`config.mk`:
```
export PLATFORM = asap7
export DESIGN_NAME = fp_add_sequencer
export DESIGN_NICKNAME = d
export VERILOG_FILES = /design/src/rtl/fp_add_sequencer.sv
export SDC_FILE = /design/constraint.sdc
export NUM_CORES = 1
export LEC_CHECK = 0
export ABC_AREA = 1
export BUFFER_PORTS_ARGS = -buffer_cell BUFx2_ASAP7_75t_R
export CORE_AREA = 2 2 7.8 8
export CORNER = BC
export DETAILED_ROUTE_END_ITERATION = 6
export DIE_AREA = 0 0 9.8 10
export PLACE_DENSITY_LB_ADDON = 0.05
export SLEW_MARGIN = 20
export SYNTH_ARGS = -nofsm -noshare
export SYNTH_HDL_FRONTEND = slang
export SYNTH_SLANG_ARGS = --single-unit
```
`constraint.sdc`:
```
# times in ps, capacitances in fF
create_clock -name clk -period 156 [get_ports clk]
set_clock_uncertainty 15 [all_clocks]
set_input_delay 7.8 -clock clk [delete_from_list [all_inputs] [get_ports clk]]
set_output_delay 7.8 -clock clk [all_outputs]
set_load 2 [all_outputs]
```
`src/rtl/fp_add_sequencer.sv`:
```
// Control sequencer for the multi-cycle single-precision FP adder datapath.
// Walks IDLE->ALIGN->ADD->NORM->CHECK->DONE and reports result status via valid/ready.
module fp_add_sequencer #(
   parameter int MANTISSA_N = 25,
   parameter int EXP_N      = 8,
   parameter int SHIFT_W    = $clog2(MANTISSA_N)
) (
   input  logic                 clk,
   input  logic                 rst_n,
   input  logic                 in_valid,
   output logic                 in_ready,
   input  logic [EXP_N:0]       exp_diff,
   input  logic                 sum_carry,
   input  logic                 sum_zero,
   input  logic [EXP_N+1:0]     norm_exp,
   output logic                 load_ops,
   output logic                 swap_ops,
   output logic [SHIFT_W-1:0]   align_shift,
   output logic                 load_align,
   output logic                 load_sum,
   output logic                 shift_right,
   output logic                 load_norm,
   output logic                 out_valid,
   input  logic                 out_ready,
   output logic                 res_zero,
   output logic                 overflow,
   output logic                 underflow,
   output logic                 busy
);

   typedef enum logic [2:0] {IDLE, ALIGN, ADD, NORM, CHECK, DONE} state_t;

   localparam logic [EXP_N:0]          MANT_LIM = (EXP_N+1)'(MANTISSA_N);
   localparam logic [SHIFT_W-1:0]      SHIFT_MAX = SHIFT_W'(MANTISSA_N);
   localparam logic signed [EXP_N+1:0] EXP_MAX  = (EXP_N+2)'((1 << EXP_N) - 1);
   localparam logic signed [EXP_N+1:0] EXP_MIN  = (EXP_N+2)'(1);

   state_t             state;
   logic [EXP_N:0]     diff_mag;
   logic [SHIFT_W-1:0] shift_sat;
   logic               ovf_c, unf_c;

   // Magnitude is unsigned at EXP_N+1 bits so the most negative difference still saturates.
   always_comb begin
      diff_mag  = exp_diff[EXP_N] ? (~exp_diff + 1'b1) : exp_diff;
      shift_sat = (diff_mag >= MANT_LIM) ? SHIFT_MAX : diff_mag[SHIFT_W-1:0];
      ovf_c     = $signed(norm_exp) >= EXP_MAX;
      unf_c     = $signed(norm_exp) < EXP_MIN;
   end

   // Strobes are pure state decodes; load_ops is the accept handshake itself.
   assign load_ops    = (state == IDLE) && in_valid;
   assign load_align  = (state == ALIGN);
   assign load_sum    = (state == ADD);
   assign load_norm   = (state == NORM);
   assign shift_right = (state == NORM) && sum_carry;

   always_ff @(posedge clk) begin
      if (!rst_n) begin
         state       <= IDLE;
         in_ready    <= 1'b1;
         busy        <= 1'b0;
         swap_ops    <= 1'b0;
         align_shift <= '0;
         out_valid   <= 1'b0;
         res_zero    <= 1'b0;
         overflow    <= 1'b0;
         underflow   <= 1'b0;
      end else begin
         case (state)
            IDLE: if (in_valid) begin
               state    <= ALIGN;
               in_ready <= 1'b0;
               busy     <= 1'b1;
            end
            ALIGN: begin
               swap_ops    <= exp_diff[EXP_N];
               align_shift <= shift_sat;
               state       <= ADD;
            end
            ADD: state <= NORM;
            NORM: if (sum_zero) begin
               res_zero  <= 1'b1;
               out_valid <= 1'b1;
               state     <= DONE;
            end else begin
               state <= CHECK;
            end
            CHECK: begin
               overflow  <= ovf_c;
               underflow <= unf_c;
               out_valid <= 1'b1;
               state     <= DONE;
            end
            DONE: if (out_ready) begin
               out_valid   <= 1'b0;
               res_zero    <= 1'b0;
               overflow    <= 1'b0;
               underflow   <= 1'b0;
               swap_ops    <= 1'b0;
               align_shift <= '0;
               in_ready    <= 1'b1;
               busy        <= 1'b0;
               state       <= IDLE;
            end
            default: state <= IDLE;
         endcase
      end
   end

endmodule

```
# == Word-level counts from Yosys, hierarchy flattened ==
# Index checks and enable logic that the tools add are counted.
# word_totals
regBits,15
input_bits,25
out_inout_bits,17
word_cells,56
# op_classes
add_sub_neg,1
n_lt_le_gt_ge,3
n_eq_ne,8
muxes,20
bitwise_logic,1
reduce_logical,14
# ops
op,count
3-bit case mux with 6 select lines,1
1-bit case mux with 2 select lines,6
"10-bit by 9-bit greater-or-equal comparator with 1-bit output, second input constant",1
"10-bit by 2-bit less-than comparator with 1-bit output, second input constant",1
5-bit 2-to-1 mux,2
5-bit case mux with 2 select lines,1
"9-bit by 1-bit adder with 9-bit output, second input constant",1
"9-bit by 5-bit greater-or-equal comparator with 1-bit output, second input constant",1
9-bit 2-to-1 mux,1
9-bit inverter,1
3-bit AND reduction,3
2-bit nonzero test,4
"3-bit by 2-bit == test with 1-bit output, second input constant",2
"3-bit == test, second input constant",2
1-bit 2-to-1 mux,6
3-bit 2-to-1 mux,2
"2-bit != test, second input constant",3
2-bit AND reduction,3
"3-bit by 1-bit == test with 1-bit output, second input constant",1
3-bit logical NOT,1
1-bit case mux with 3 select lines,1
3-bit nonzero test,1
1-bit logical AND,2

# == Depth between registers and ports, before layout ==
# Gate-level depths: netlist of run 1.
# depth
word_depth,6
depth_mapped,8
mapped_depth_nobuf,8

# == Worst setup path after synthesis of run 1 ==
# OpenSTA, ideal clock, no wires.
# synth_path
path_type,register to register
start,register state[0]
end,register out_valid
setup_ps,15.3
t_arrival_ps,148.1
t_required_ps,125.7
setup_slack_ps,-22.5
stages_incl_launch_ff,9
n_path_buf,0
period_less_slack_ps,178.5
cell_sequence,DFFHQNx1 INVx4 NAND2x2 NOR2x2 NAND2x2 INVx2 OR3x2 AND3x1 NOR2x1
# synth_via
elab_chain_len,3
word_cells_on_any_way,8
classes_between,5 x eq/ne; 1 x mux; 2 x reduce/logical
# synth_rtl
item,line,source
"start, declared",38,state_t state;
"start signal, assigned",60,state <= IDLE;
"start signal, assigned",72,state <= ALIGN;
"start signal, assigned",79,state <= ADD;
3-bit by 2-bit == test with 1-bit output or 3-bit == test (tied branches),70,case (state)
2-bit != test (no source line) or 3-bit nonzero test (tied branches),n/a,
3-bit AND reduction (no source line),n/a,
"end signal, assigned",65,out_valid <= 1'b0;
"end signal, assigned",84,out_valid <= 1'b1;
"end signal, assigned",92,out_valid <= 1'b1;
"end, declared",23,"output logic out_valid,"
# Several ways; a longest one is shown, not always the timed one.
# A chain may end at the register's enable or synchronous reset.

# == Worst setup path in the final report of run 1 ==
# layout_path
start,register state[1]
end,output port load_ops
# layout_via
elab_chain_len,2
# layout_rtl
item,line,source
3-bit logical NOT,52,assign load_ops = (state == IDLE) && in_valid;
1-bit logical AND,52,
"end, declared",16,"output logic load_ops,"
# Every way passes these cells.

==> results of run 1 <==
[routing by layer]
layer / share of wire (%) / wire [um] / up-vias
M7: 0 / 0 / -
M6: 0 / 0 / 0
M5: 4.7 / 17 / 0
M4: 8.6 / 31 / 17
M3: 43 / 155 / 66
M2: 43 / 157 / 674
M1: - / - / 579
[cell families (layout without fill, tap and decap cells)]
group                  count (synthesis)  in the layout  share of synthesized area (%)
AND/OR/NAND/NOR                       48             48                           32.5
AO/OA/AOI/OAI                         32             32                           25.1
buffers and inverters                 32            115                           10.6
flip-flops                            15             15                           30.7
XOR/XNOR                               1              1                           1.13
[registers in the layout, summed over array words and instances (netlist names)]
signal	count
busy	1
overflow	1
align_shift	5
res_zero	1
in_ready	1
out_valid	1
underflow	1
swap_ops	1
state	3
[timing repair]
action / 4_1_cts / 5_1_grt
setup endpoints to repair: 12 / 14
hold endpoints to repair: 15 / 0
pin swaps: 5 / 7
resized for setup: 16 / 4
hold buffers: 17 / 0
setup buffers: 4 / 4
[worst register-to-register path, delay by kind of cell (launching register included)]
kind | cells | stage delay, ps
buf+inv | 2 | 14
simple gates | 6 | 84
flops | 1 | 49
[cell type report]
class	count	share of cell area, %
multi-input cells	81	37.9
repair buffers	80	29.0
flip-flops and latches	15	19.7
inverters	31	6.63
well taps	42	5.46
clock buffers	4	1.30
[synth_stat cells, drive strengths merged]
cell    count  share of area (%)
AND3        8                4.9
OA21        4                2.9
XOR2        1                1.1
OAI21       7                5.7
OR5         1               0.82
OR3         4                2.6
NAND2      15                 10
AOI21       8                6.6
AND4        3                2.2
AOI211      1                1.2
BUF         1               0.51
OR4         2                1.4
DFFHQN     15                 31
INV        31                 10
NOR2        8                5.7
AND2        6                3.7
AO22        1               0.92
NAND3       1                1.1
OA221       1                1.6
AO21       10                6.1
[worst max-delay path by stage]
stage	start	endpoint	slack, ps	cells past startpoint
CTS	state[1]$_SDFFE_PN0P_	load_norm	-21	5
floorplan	state[0]$_SDFFE_PN0P_	out_valid$_SDFFE_PN0P_	-19	8
global placement	state[0]$_SDFFE_PN0P_	out_valid$_SDFFE_PN0P_	-10	8
finish	state[1]$_SDFFE_PN0P_	load_ops	-22	5
global route	state[1]$_SDFFE_PN0P_	load_ops	-27	5
detailed placement	state[0]$_SDFFE_PN0P_	out_valid$_SDFFE_PN0P_	-12	8
[report_power, final]
part / switching [uW] / leakage (uW) / internal, uW
sequential: 11.6 / 0.00255 / 180
clock: 46.6 / 0.000174 / 34.2
combinational: 129 / 0.0121 / 155
[per-stage QoR]
step	area (um2)	setup TNS, ps	cells	total power (uW)
finish	22.4	-114	253	557
global route	22.4	-168	253	576
CTS	22.1	-112	251	543
detailed placement	19.8	-45.8	226	429
global placement	19.8	-37.5	226	427
floorplan	14.3	-93.7	128	340
==> reports/results.md, run 1 <==
| Result | This run | Unit |
|:---|:---|:---|
| Run status | finished, violations left | - |
| Cell-by-cell trace of the critical path | BUFx6f > INVx4 > OR3x1 > NOR2x1 > BUFx3 | - |
| Sequential cell area | 4.42 | um2 |
| Busiest grt layer | M2 | - |
| Worst min path class | input port to register | - |
| Number of endpoints with negative hold slack in the final report | 1 | - |
| Placement Rows | 21 | - |
| Port Buffers | 41 | - |
| Remaining global-route overflow | 0 | - |
| Die X-Extent | 9.80 | um |
| Max stage delay cell, worst path | DFFHQNx2 | - |
| Number of instances in the synthesized netlist | 128 | - |
| Commonest cells after routing, fill and taps aside | BUFx2 (57), INVx1 (26), BUFx3 (22) | - |
| Area of the die | 98.0 | um2 |
| Setup slack of the critical path after layout | -21.9 | ps |
| Multi-input gate area | 8.50 | um2 |
| CTS root buf | BUFx2 | - |
| Number of cells traversed by the worst hold path | 5 | - |
| Start point of the worst min-delay path | rst_n | - |
| Total I/O pin count | 42 | - |
| Starting density of the core | 43.8 | % |
| Depth of the worst register-to-register path | 8 | - |
| Max-slew headroom at the worst pin | 88.8 | % |
| Share of final-layout standard cells stronger than drive strength 1 | 53.6 | % |
| Number of iterations in the first detailed-routing pass | 3 | - |
| Global Route M2 Usage | 10.3 | % |
| M3 global-route usage | 8.35 | % |
| Final Slew Violations | 0 | - |
| First-pass GRT wire length | 592 | um |
| Category of the worst setup path launch point | register | - |
| Routed length per placed instance | 1.43 | um |
| Final worst path period share | 114 | % |
| Pin count of the biggest net entering global routing | 9 | - |
| Endpoints failing setup | 13 | - |
| Number of clock sinks | 15 | - |
| Flop and latch count out of synthesis | 15 | - |
| Endpoint of the lowest-slack register-to-register path | out_valid$_SDFFE_PN0P_ | - |
| Via-to-Cell Ratio | 5.28 | - |
| GP Congestion | 0.499 | - |
| Post-Synthesis Cell Area | 14.2 | um2 |
| NumNets Final | 237 | - |
| Total wire length | 361 | um |
| Clock tree buffer depth | 2 | - |
| Area added between synthesis and finish | 57.7 | % |
| Placement Setup Slack | -12.5 | ps |
| Buffer and inverter count on the worst path | 3 | - |
| Utilization after layout | 69.1 | % |
| Gate family responsible for the most delay along the worst path | flip-flops | - |
| Standard cell core area | 32.5 | um2 |
| Endpoint class of the critical path | primary output | - |
| H-tree lvl count | 1 | - |
| Endpoint required time on the critical path | 133 | ps |
| Worst hold margin | -0.706 | ps |
| Count of vias placed by the detailed router | 1336 | - |
| Critical path class | register to primary output | - |
| Startpoint of the worst register-to-register path | state[0]$_SDFFE_PN0P_ | - |
| Sequential share of the synthesized area | 30.7 | % |
| Via count of the first global-routing pass | 1284 | - |
| Worst supply voltage drop on vdd | 14.3 | mV |
| Clk Latency, worst-skew pair | 31 | ps |
| Mean instance size in the synthesized netlist | 0.111 | um2 |
| Maximum single-stage delay on the critical path | 49 | ps |
| Number of fillers in the final layout | 190 | - |
| Final critical-path required period | 178 | ps |
| Count of distinct cell types in the synthesized netlist | 25 | - |
| Worst EP arrival | 155 | ps |
| Maximum Capacitance Violations | 0 | - |
| Max frequency | 5.62 | GHz |
| Number of nets in the synthesized netlist | 153 | - |
| Transition time at the pin with the least slew margin | 36.0 | ps |
| Clock-pin slew of the registers on the worst-case setup and hold paths | 20 | ps |
| Number of DRC violations after detailed-routing iteration 0 | 19 | - |
| Antenna diode count | 0 | - |
| Cell area power density | 24800 | mW/mm2 |
| Setup repair after global routing missed its margin | true | - |
| Leakage | 0.0148 | uW |
| Crit-path max FO | 4 | - |
| Routing usage on M4 | 2.08 | % |
| TritonCTS buffer count | 3 | - |
| Remaining DRCs | 0 | - |
| Final HPWL DP | 295 | um |
| Remaining number of nets flagged by the antenna check after routing | 0 | - |
| Clock tree from TritonCTS | built | - |
| Overall die height | 10 | um |
| Syn. warnings | 1 | - |
| Violations in the final reports | hold timing, setup timing | - |
| Register-to-register setup slack | -11 | ps |
| End point of the worst hold path | busy$_SDFFE_PN0P_ | - |
| Combined global-route utilization of all metal layers | 4.56 | % |
| Leading cell type in the layout, fill and taps excluded | BUFx2 | - |
No activity file was read; power rests on OpenSTA's default activity.
==> run 2: changes to the inputs <==
--- a/config.mk
+++ b/config.mk
@@ -7,10 +7,10 @@
 export LEC_CHECK = 0
 export ABC_AREA = 1
 export BUFFER_PORTS_ARGS = -buffer_cell BUFx2_ASAP7_75t_R
-export CORE_AREA = 2 2 7.8 8
+export CORE_AREA = 1 1 6.8 7
 export CORNER = BC
 export DETAILED_ROUTE_END_ITERATION = 6
-export DIE_AREA = 0 0 9.8 10
+export DIE_AREA = 0 0 7.8 8
 export PLACE_DENSITY_LB_ADDON = 0.05
 export SLEW_MARGIN = 20
 export SYNTH_ARGS = -nofsm -noshare
==> reports/results.md, run 2 (synthesized netlist as in run 1, its figures left out) <==
| Result | This run | Unit | Change |
|:---|:---|:---|:---|
| GP Congestion | 0.504 | - | +1.0% |
| M3 wire len | 167 | um | +7.7% |
| Flop pwr share | 33.5 | % | -0.8 points |
| Number of clock sinks | 15 | - | unchanged |
| Crit-path max FO | 3 | - | -1 |
| Setup repair after global routing missed its margin | true | - |  |
| Port Buffers | 41 | - | unchanged |
| Cell-by-cell trace of the critical path | BUFx6f > INVx4 > OR3x1 > NOR2x1 > BUFx3 | - |  |
| Leakage | 0.0153 | uW | +3.2% |
| Setup slack of the critical path after layout | -20.2 | ps | +1.70 ps |
| Number of cells traversed by the worst hold path | 5 | - | unchanged |
| Overall die height | 8 | um | -20% |
| Cell area power density | 25100 | mW/mm2 | +1.2% |
| Max-slew headroom at the worst pin | 89.1 | % | +0.30 points |
| Start point of the worst min-delay path | rst_n | - |  |
| Remaining number of nets flagged by the antenna check after routing | 0 | - | unchanged |
| Endpoint of the lowest-slack register-to-register path | overflow$_SDFFE_PN0P_ | - |  |
| TritonCTS buffer count | 3 | - | unchanged |
| Endpoints failing setup | 15 | - | +2 |
| Transition time at the pin with the least slew margin | 35.0 | ps | -0.966 ps |
| Power spent charging and discharging nets | 193 | uW | +3.0% |
| Critical path class | register to primary output | - |  |
| Area of the die | 62.4 | um2 | -36% |
| Worst EP arrival | 153 | ps | -2 ps |
| Placement Rows | 21 | - | unchanged |
| Area added between synthesis and finish | 59.9 | % |  |
| Clock tree from TritonCTS | built | - |  |
| Count of vias placed by the detailed router | 1370 | - | +2.5% |
| Number of endpoints with negative hold slack in the final report | 0 | - | -1 |
| Top reg by flops | align_shift | - |  |
| Maximum Capacitance Violations | 0 | - | unchanged |
| Pin count of the biggest net entering global routing | 9 | - | unchanged |
| Violations in the final reports | setup timing | - |  |
| Remaining global-route overflow | 0 | - | unchanged |
| Startpoint of the worst register-to-register path | state[1]$_SDFFE_PN0P_ | - |  |
| Number of fillers in the final layout | 190 | - | unchanged |
| Share of power burned in combinational logic | 52.1 | % | +1.0 points |
| Number of iterations in the first detailed-routing pass | 2 | - | -1 |
| Routed length per placed instance | 1.38 | um | -3.6% |
| Number of DRC violations after detailed-routing iteration 0 | 7 | - | -12 |
| First-pass GRT wire length | 577 | um | -2.5% |
| Largest register FFs | 5 | - | unchanged |
| Standard cell core area | 32.5 | um2 | unchanged |
| End point of the worst hold path | busy$_SDFFE_PN0P_ | - |  |
| Via count of the first global-routing pass | 1403 | - | +9.3% |
| H-tree lvl count | 1 | - | unchanged |
| Worst hold margin | 1.02 | ps | +1.73 ps |
| Remaining DRCs | 0 | - | unchanged |
| Final HPWL DP | 249 | um | -16% |
| Total wire length | 352 | um | -2.5% |
| Max stage delay cell, worst path | DFFHQNx2 | - |  |
| Switching power share of the total | 33.8 | % | +0.11 points |
| Placement Setup Slack | -11.9 | ps | +0.584 ps |
| Sum of M4 wire segment lengths after detailed routing | 40 | um | +29% |
| Final critical-path required period | 176 | ps | -1.70 ps |
| Worst supply voltage drop on vdd | 13.4 | mV | -5.8% |
| Share of final-layout standard cells stronger than drive strength 1 | 54.2 | % | +0.65 points |
| Die X-Extent | 7.80 | um | -20% |
| Maximum single-stage delay on the critical path | 49 | ps | about the same |
| Final worst path period share | 113 | % | -1.1 points |
| Starting density of the core | 43.8 | % | unchanged |
| Final Slew Violations | 0 | - | unchanged |
| Antenna diode count | 0 | - | unchanged |
| Depth of the worst register-to-register path | 7 | - | -1 |
| Endpoint required time on the critical path | 133 | ps | about the same |
| Clock-pin slew of the registers on the worst-case setup and hold paths | 20 | ps | about the same |
| CTS root buf | BUFx2 | - |  |
| Leading cell type in the layout, fill and taps excluded | BUFx2 | - |  |
| Clk Latency, worst-skew pair | 32 | ps | about the same |
| Max frequency | 5.68 | GHz | +0.96% |
| Clock network power share | 14.4 | % | about the same |
| Category of the worst setup path launch point | register | - |  |
| NumNets Final | 240 | - | +1.3% |
| Regs by FF count | align_shift: 5 flops, state: 3 flops | - |  |
| Clock tree buffer depth | 2 | - | unchanged |
| Endpoint class of the critical path | primary output | - |  |
| Commonest cells after routing, fill and taps aside | BUFx2 (57), INVx1 (26), BUFx3 (24) | - |  |
| Combined global-route utilization of all metal layers | 7.08 | % | +2.5 points |
| Detailed-routing wirelength on M2 | 123 | um | -22% |
| Via-to-Cell Ratio | 5.35 | - | +1.3% |
| Run status | finished, violations left | - |  |
| Register-to-register setup slack | -17 | ps | -6 ps |
| Cell-internal power | 378 | uW | +2.5% |
| Worst min path class | input port to register | - |  |
| Total I/O pin count | 42 | - | unchanged |
## run 2: changes by cell type in the layout (fill, tap and decap cells not counted), sizes merged
| cell | change |
|---|---|
| BUF | +3 |
## run 2: worst max path at each step
stage / from / endpoint / slack [ps] / depth (start not counted)
5_1_grt: state[0]$_SDFFE_PN0P_ / load_ops / -23 / 5
6_report: state[1]$_SDFFE_PN0P_ / load_ops / -20 / 5
3_5_place_dp: state[0]$_SDFFE_PN0P_ / out_valid$_SDFFE_PN0P_ / -12 / 8
3_3_place_gp: state[0]$_SDFFE_PN0P_ / out_valid$_SDFFE_PN0P_ / -10 / 8
4_1_cts: state[1]$_SDFFE_PN0P_ / shift_right / -19 / 5
2_1_floorplan: state[0]$_SDFFE_PN0P_ / out_valid$_SDFFE_PN0P_ / -19 / 8
## run 2: critical path, delay by kind of cell (launching register included)
kind,cells,cell delay (ps)
DFF,1,49
buffers and inverters,3,37
and+or+nand+nor,2,34
## run 2: layout make-up
cell class / count / area, um2 / share of cell area, %
well taps: 42 / 1.22 / 5.38
clock buffers: 4 / 0.292 / 1.28
repair buffers: 83 / 6.84 / 30.0
inverters: 31 / 1.49 / 6.53
multi-input cells: 81 / 8.50 / 37.3
flip-flops and latches: 15 / 4.42 / 19.4
## run 2: metrics by stage
step	cells	util, %	setup TNS (ps)	cell area [um2]	power, uW
global route	256	70.1	-229	22.8	588
CTS	253	68.8	-161	22.3	554
global placement	225	60.8	-34.7	19.7	423
detailed placement	225	60.8	-51.2	19.7	424
finish	256	70.1	-175	22.8	571
floorplan	128	-	-93.7	14.3	340
## run 2: power groups by stage
| stage | clock [uW] | sequential, uW | combinational, uW |
|---|---|---|---|
| finish | 82.0 | 191 | 298 |
| global route | 86.1 | 192 | 309 |
| CTS | 82.6 | 191 | 280 |
| detailed placement | 0 | 197 | 227 |
| global placement | 0 | 197 | 226 |
| floorplan | 0 | 200 | 141 |
## run 2: repair_timing
item,4_1_cts,5_1_grt
resized for setup,16,5
hold buffers,17,0
setup buffers,7,3
hold endpoints to repair,15,0
pin swaps,5,7
setup endpoints to repair,13,17
## run 2: layer usage
metal,up-vias,track usage (%),share of wire (%)
M7,-,0,0
M6,0,0,0
M5,0,3.05,5.7
M4,24,3.12,11
M3,83,14.4,47
M2,678,14.1,35
M1,585,-,-
==> run 3: changes to the inputs <==
--- a/config.mk
+++ b/config.mk
@@ -7,11 +7,12 @@
 export LEC_CHECK = 0
 export ABC_AREA = 1
 export BUFFER_PORTS_ARGS = -buffer_cell BUFx2_ASAP7_75t_R
-export CORE_AREA = 1 1 6.8 7
+export CORE_AREA = 0.8 0.8 6.6 6.8
 export CORNER = BC
 export DETAILED_ROUTE_END_ITERATION = 6
-export DIE_AREA = 0 0 7.8 8
+export DIE_AREA = 0 0 7.4 7.6
 export PLACE_DENSITY_LB_ADDON = 0.05
+export RECOVER_POWER = 100
 export SLEW_MARGIN = 20
 export SYNTH_ARGS = -nofsm -noshare
 export SYNTH_HDL_FRONTEND = slang
==> reports/results.md, run 3 (synthesized netlist as in run 1, its figures left out) <==
| Result | This run | Unit | Change |
|:---|:---|:---|:---|
| Via-to-Cell Ratio | 5.26 | - | -1.7% |
| Setup slack of the critical path after layout | -20.7 | ps | -0.454 ps |
| Count of vias placed by the detailed router | 1326 | - | -3.2% |
| Overall die height | 7.60 | um | -5.0% |
| Utilization after layout | 65.1 | % | -5.0 points |
| Largest register FFs | 5 | - | unchanged |
| CTS root buf | BUFx2 | - |  |
| Pin count of the biggest net entering global routing | 10 | - | +1 |
| Clk Latency, worst-skew pair | 31 | ps | about the same |
| Total I/O pin count | 42 | - | unchanged |
| Via count of the first global-routing pass | 1319 | - | -6.0% |
| Final Slew Violations | 0 | - | unchanged |
| Total wire length | 302 | um | -14% |
| Run status | finished, violations left | - |  |
| Maximum Capacitance Violations | 0 | - | unchanged |
| Regs by FF count | align_shift: 5 flops, state: 3 flops | - |  |
| Clock-pin slew of the registers on the worst-case setup and hold paths | 21 | ps | about the same |
| Standard cell core area | 34.3 | um2 | +5.8% |
| Remaining number of nets flagged by the antenna check after routing | 0 | - | unchanged |
| Area added between synthesis and finish | 57.1 | % |  |
| Crit-path max FO | 4 | - | +1 |
| Area of the die | 56.2 | um2 | -9.9% |
| Worst supply voltage drop on vdd | 15.1 | mV | +12% |
| Remaining global-route overflow | 0 | - | unchanged |
| Starting density of the core | 41.5 | % | -2.4 points |
| Remaining DRCs | 0 | - | unchanged |
| Endpoint class of the critical path | primary output | - |  |
| Number of iterations in the first detailed-routing pass | 4 | - | +2 |
| Worst EP arrival | 154 | ps | about the same |
| Leakage | 0.0147 | uW | -3.8% |
| Final critical-path required period | 177 | ps | +0.454 ps |
| Critical path class | register to primary output | - |  |
| Number of fillers in the final layout | 212 | - | +12% |
| NumNets Final | 234 | - | -2.5% |
| Port Buffers | 41 | - | unchanged |
| Combined global-route utilization of all metal layers | 7.13 | % | +0.050 points |
| Final HPWL DP | 236 | um | -5.1% |
| Endpoints failing setup | 11 | - | -4 |
| Top reg by flops | align_shift | - |  |
| Endpoint required time on the critical path | 133 | ps | about the same |
| Die X-Extent | 7.40 | um | -5.1% |
| Number of DRC violations after detailed-routing iteration 0 | 8 | - | +1 |
| H-tree lvl count | 1 | - | unchanged |
| Leading cell type in the layout, fill and taps excluded | BUFx2 | - |  |
| Placement Setup Slack | -12.5 | ps | -0.666 ps |
| Cell area power density | 25900 | mW/mm2 | +3.0% |
| First-pass GRT wire length | 519 | um | -10% |
| Violations in the final reports | setup timing | - |  |
| Clock tree from TritonCTS | built | - |  |
| Antenna diode count | 0 | - | unchanged |
| Final worst path period share | 113 | % | +0.29 points |
| Category of the worst setup path launch point | register | - |  |
| Number of clock sinks | 15 | - | unchanged |
| Commonest cells after routing, fill and taps aside | BUFx2 (56), INVx1 (26), BUFx3 (19) | - |  |
| Worst min path class | input port to register | - |  |
| Number of endpoints with negative hold slack in the final report | 0 | - | unchanged |
| Max frequency | 5.66 | GHz | -0.26% |
| Routed length per placed instance | 1.20 | um | -13% |
| Setup repair after global routing missed its margin | true | - |  |
| Max-slew headroom at the worst pin | 89.6 | % | +0.55 points |
| GP Congestion | 0.497 | - | -1.4% |
| Clock tree buffer depth | 2 | - | unchanged |
| Share of final-layout standard cells stronger than drive strength 1 | 52.4 | % | -1.8 points |
| Transition time at the pin with the least slew margin | 33.3 | ps | -1.77 ps |
| Placement Rows | 22 | - | +4.8% |
| TritonCTS buffer count | 3 | - | unchanged |
-- run 3: changes by cell type in the layout (fill, tap and decap cells not counted) --
cell and delta:
BUFx12 +1, BUFx2 -1, BUFx6f -2, BUFx3 -5, AND3x2 -1, BUFx4f +1, AND3x1 +1
-- run 3: final timing paths --
| path | start | end | slack (ps) | cells past startpoint |
|---|---|---|---|---|
| worst max-delay path | state[1]$_SDFFE_PN0P_ | load_norm | -21 | 5 |
| worst min-delay path | rst_n | busy$_SDFFE_PN0P_ | 0.1 | 5 |
| worst max register to register | state[0]$_SDFFE_PN0P_ | out_valid$_SDFFE_PN0P_ | -14 | 8 |
| worst min register to register | busy$_SDFFE_PN0P_ | busy$_SDFFE_PN0P_ | 21 | 1 |
-- run 3: final cells by class --
| type | count | area (um2) | area share, % |
|---|---|---|---|
| multi-input combinational | 81 | 8.49 | 38.0 |
| inverter | 31 | 1.49 | 6.65 |
| clock buffer | 4 | 0.452 | 2.02 |
| timing repair buffer | 77 | 6.23 | 27.9 |
| tap | 44 | 1.28 | 5.74 |
| sequential | 15 | 4.42 | 19.8 |
-- run 3: through the flow --
step	hold slack, ps	power (uW)	setup TNS (ps)	cell area, um2	cells
2_1_floorplan	-2.33	340	-93.7	14.3	128
6_report	0.123	578	-105	22.4	252
3_3_place_gp	14.3	421	-40.0	19.8	227
4_1_cts	0.977	564	-98.0	22.0	250
3_5_place_dp	14.7	423	-45.8	19.8	227
5_1_grt	0.982	598	-172	22.4	252
-- run 3: repair_timing --
action,4_1_cts,5_1_grt
gates resized for setup,12,5
hold buffers,17,0
endpoints found under the hold margin,15,0
setup endpoints to repair,13,18
cloned,0,0
setup buffers,3,4
pin swaps,4,9
-- run 3: report_power, final --
part / switching [uW] / total [uW] / internal [uW]
Clock: 48.6 / 118 / 69.1
Combinational: 125 / 269 / 144
Sequential: 11.4 / 191 / 179
-- run 3: metal layers --
| layer | GRT usage (%) | vias to the layer above | wire [um] |
|---|---|---|---|
| M4 | 2.66 | 17 | 30 |
| M6 | 0 | 0 | 0 |
| M7 | 0 | - | 0 |
| M5 | 1.92 | 0 | 10 |
| M3 | 14.1 | 70 | 142 |
| M1 | - | 573 | - |
| M2 | 16.0 | 666 | 118 |
-- run 3: worst max-delay path, cell delays in order, from the launching register on --
cell      delay [ps]
DFFHQNx2          50
BUFx6f            19
INVx4              6
BUFx6f            11
AND3x1            20
BUFx3             15
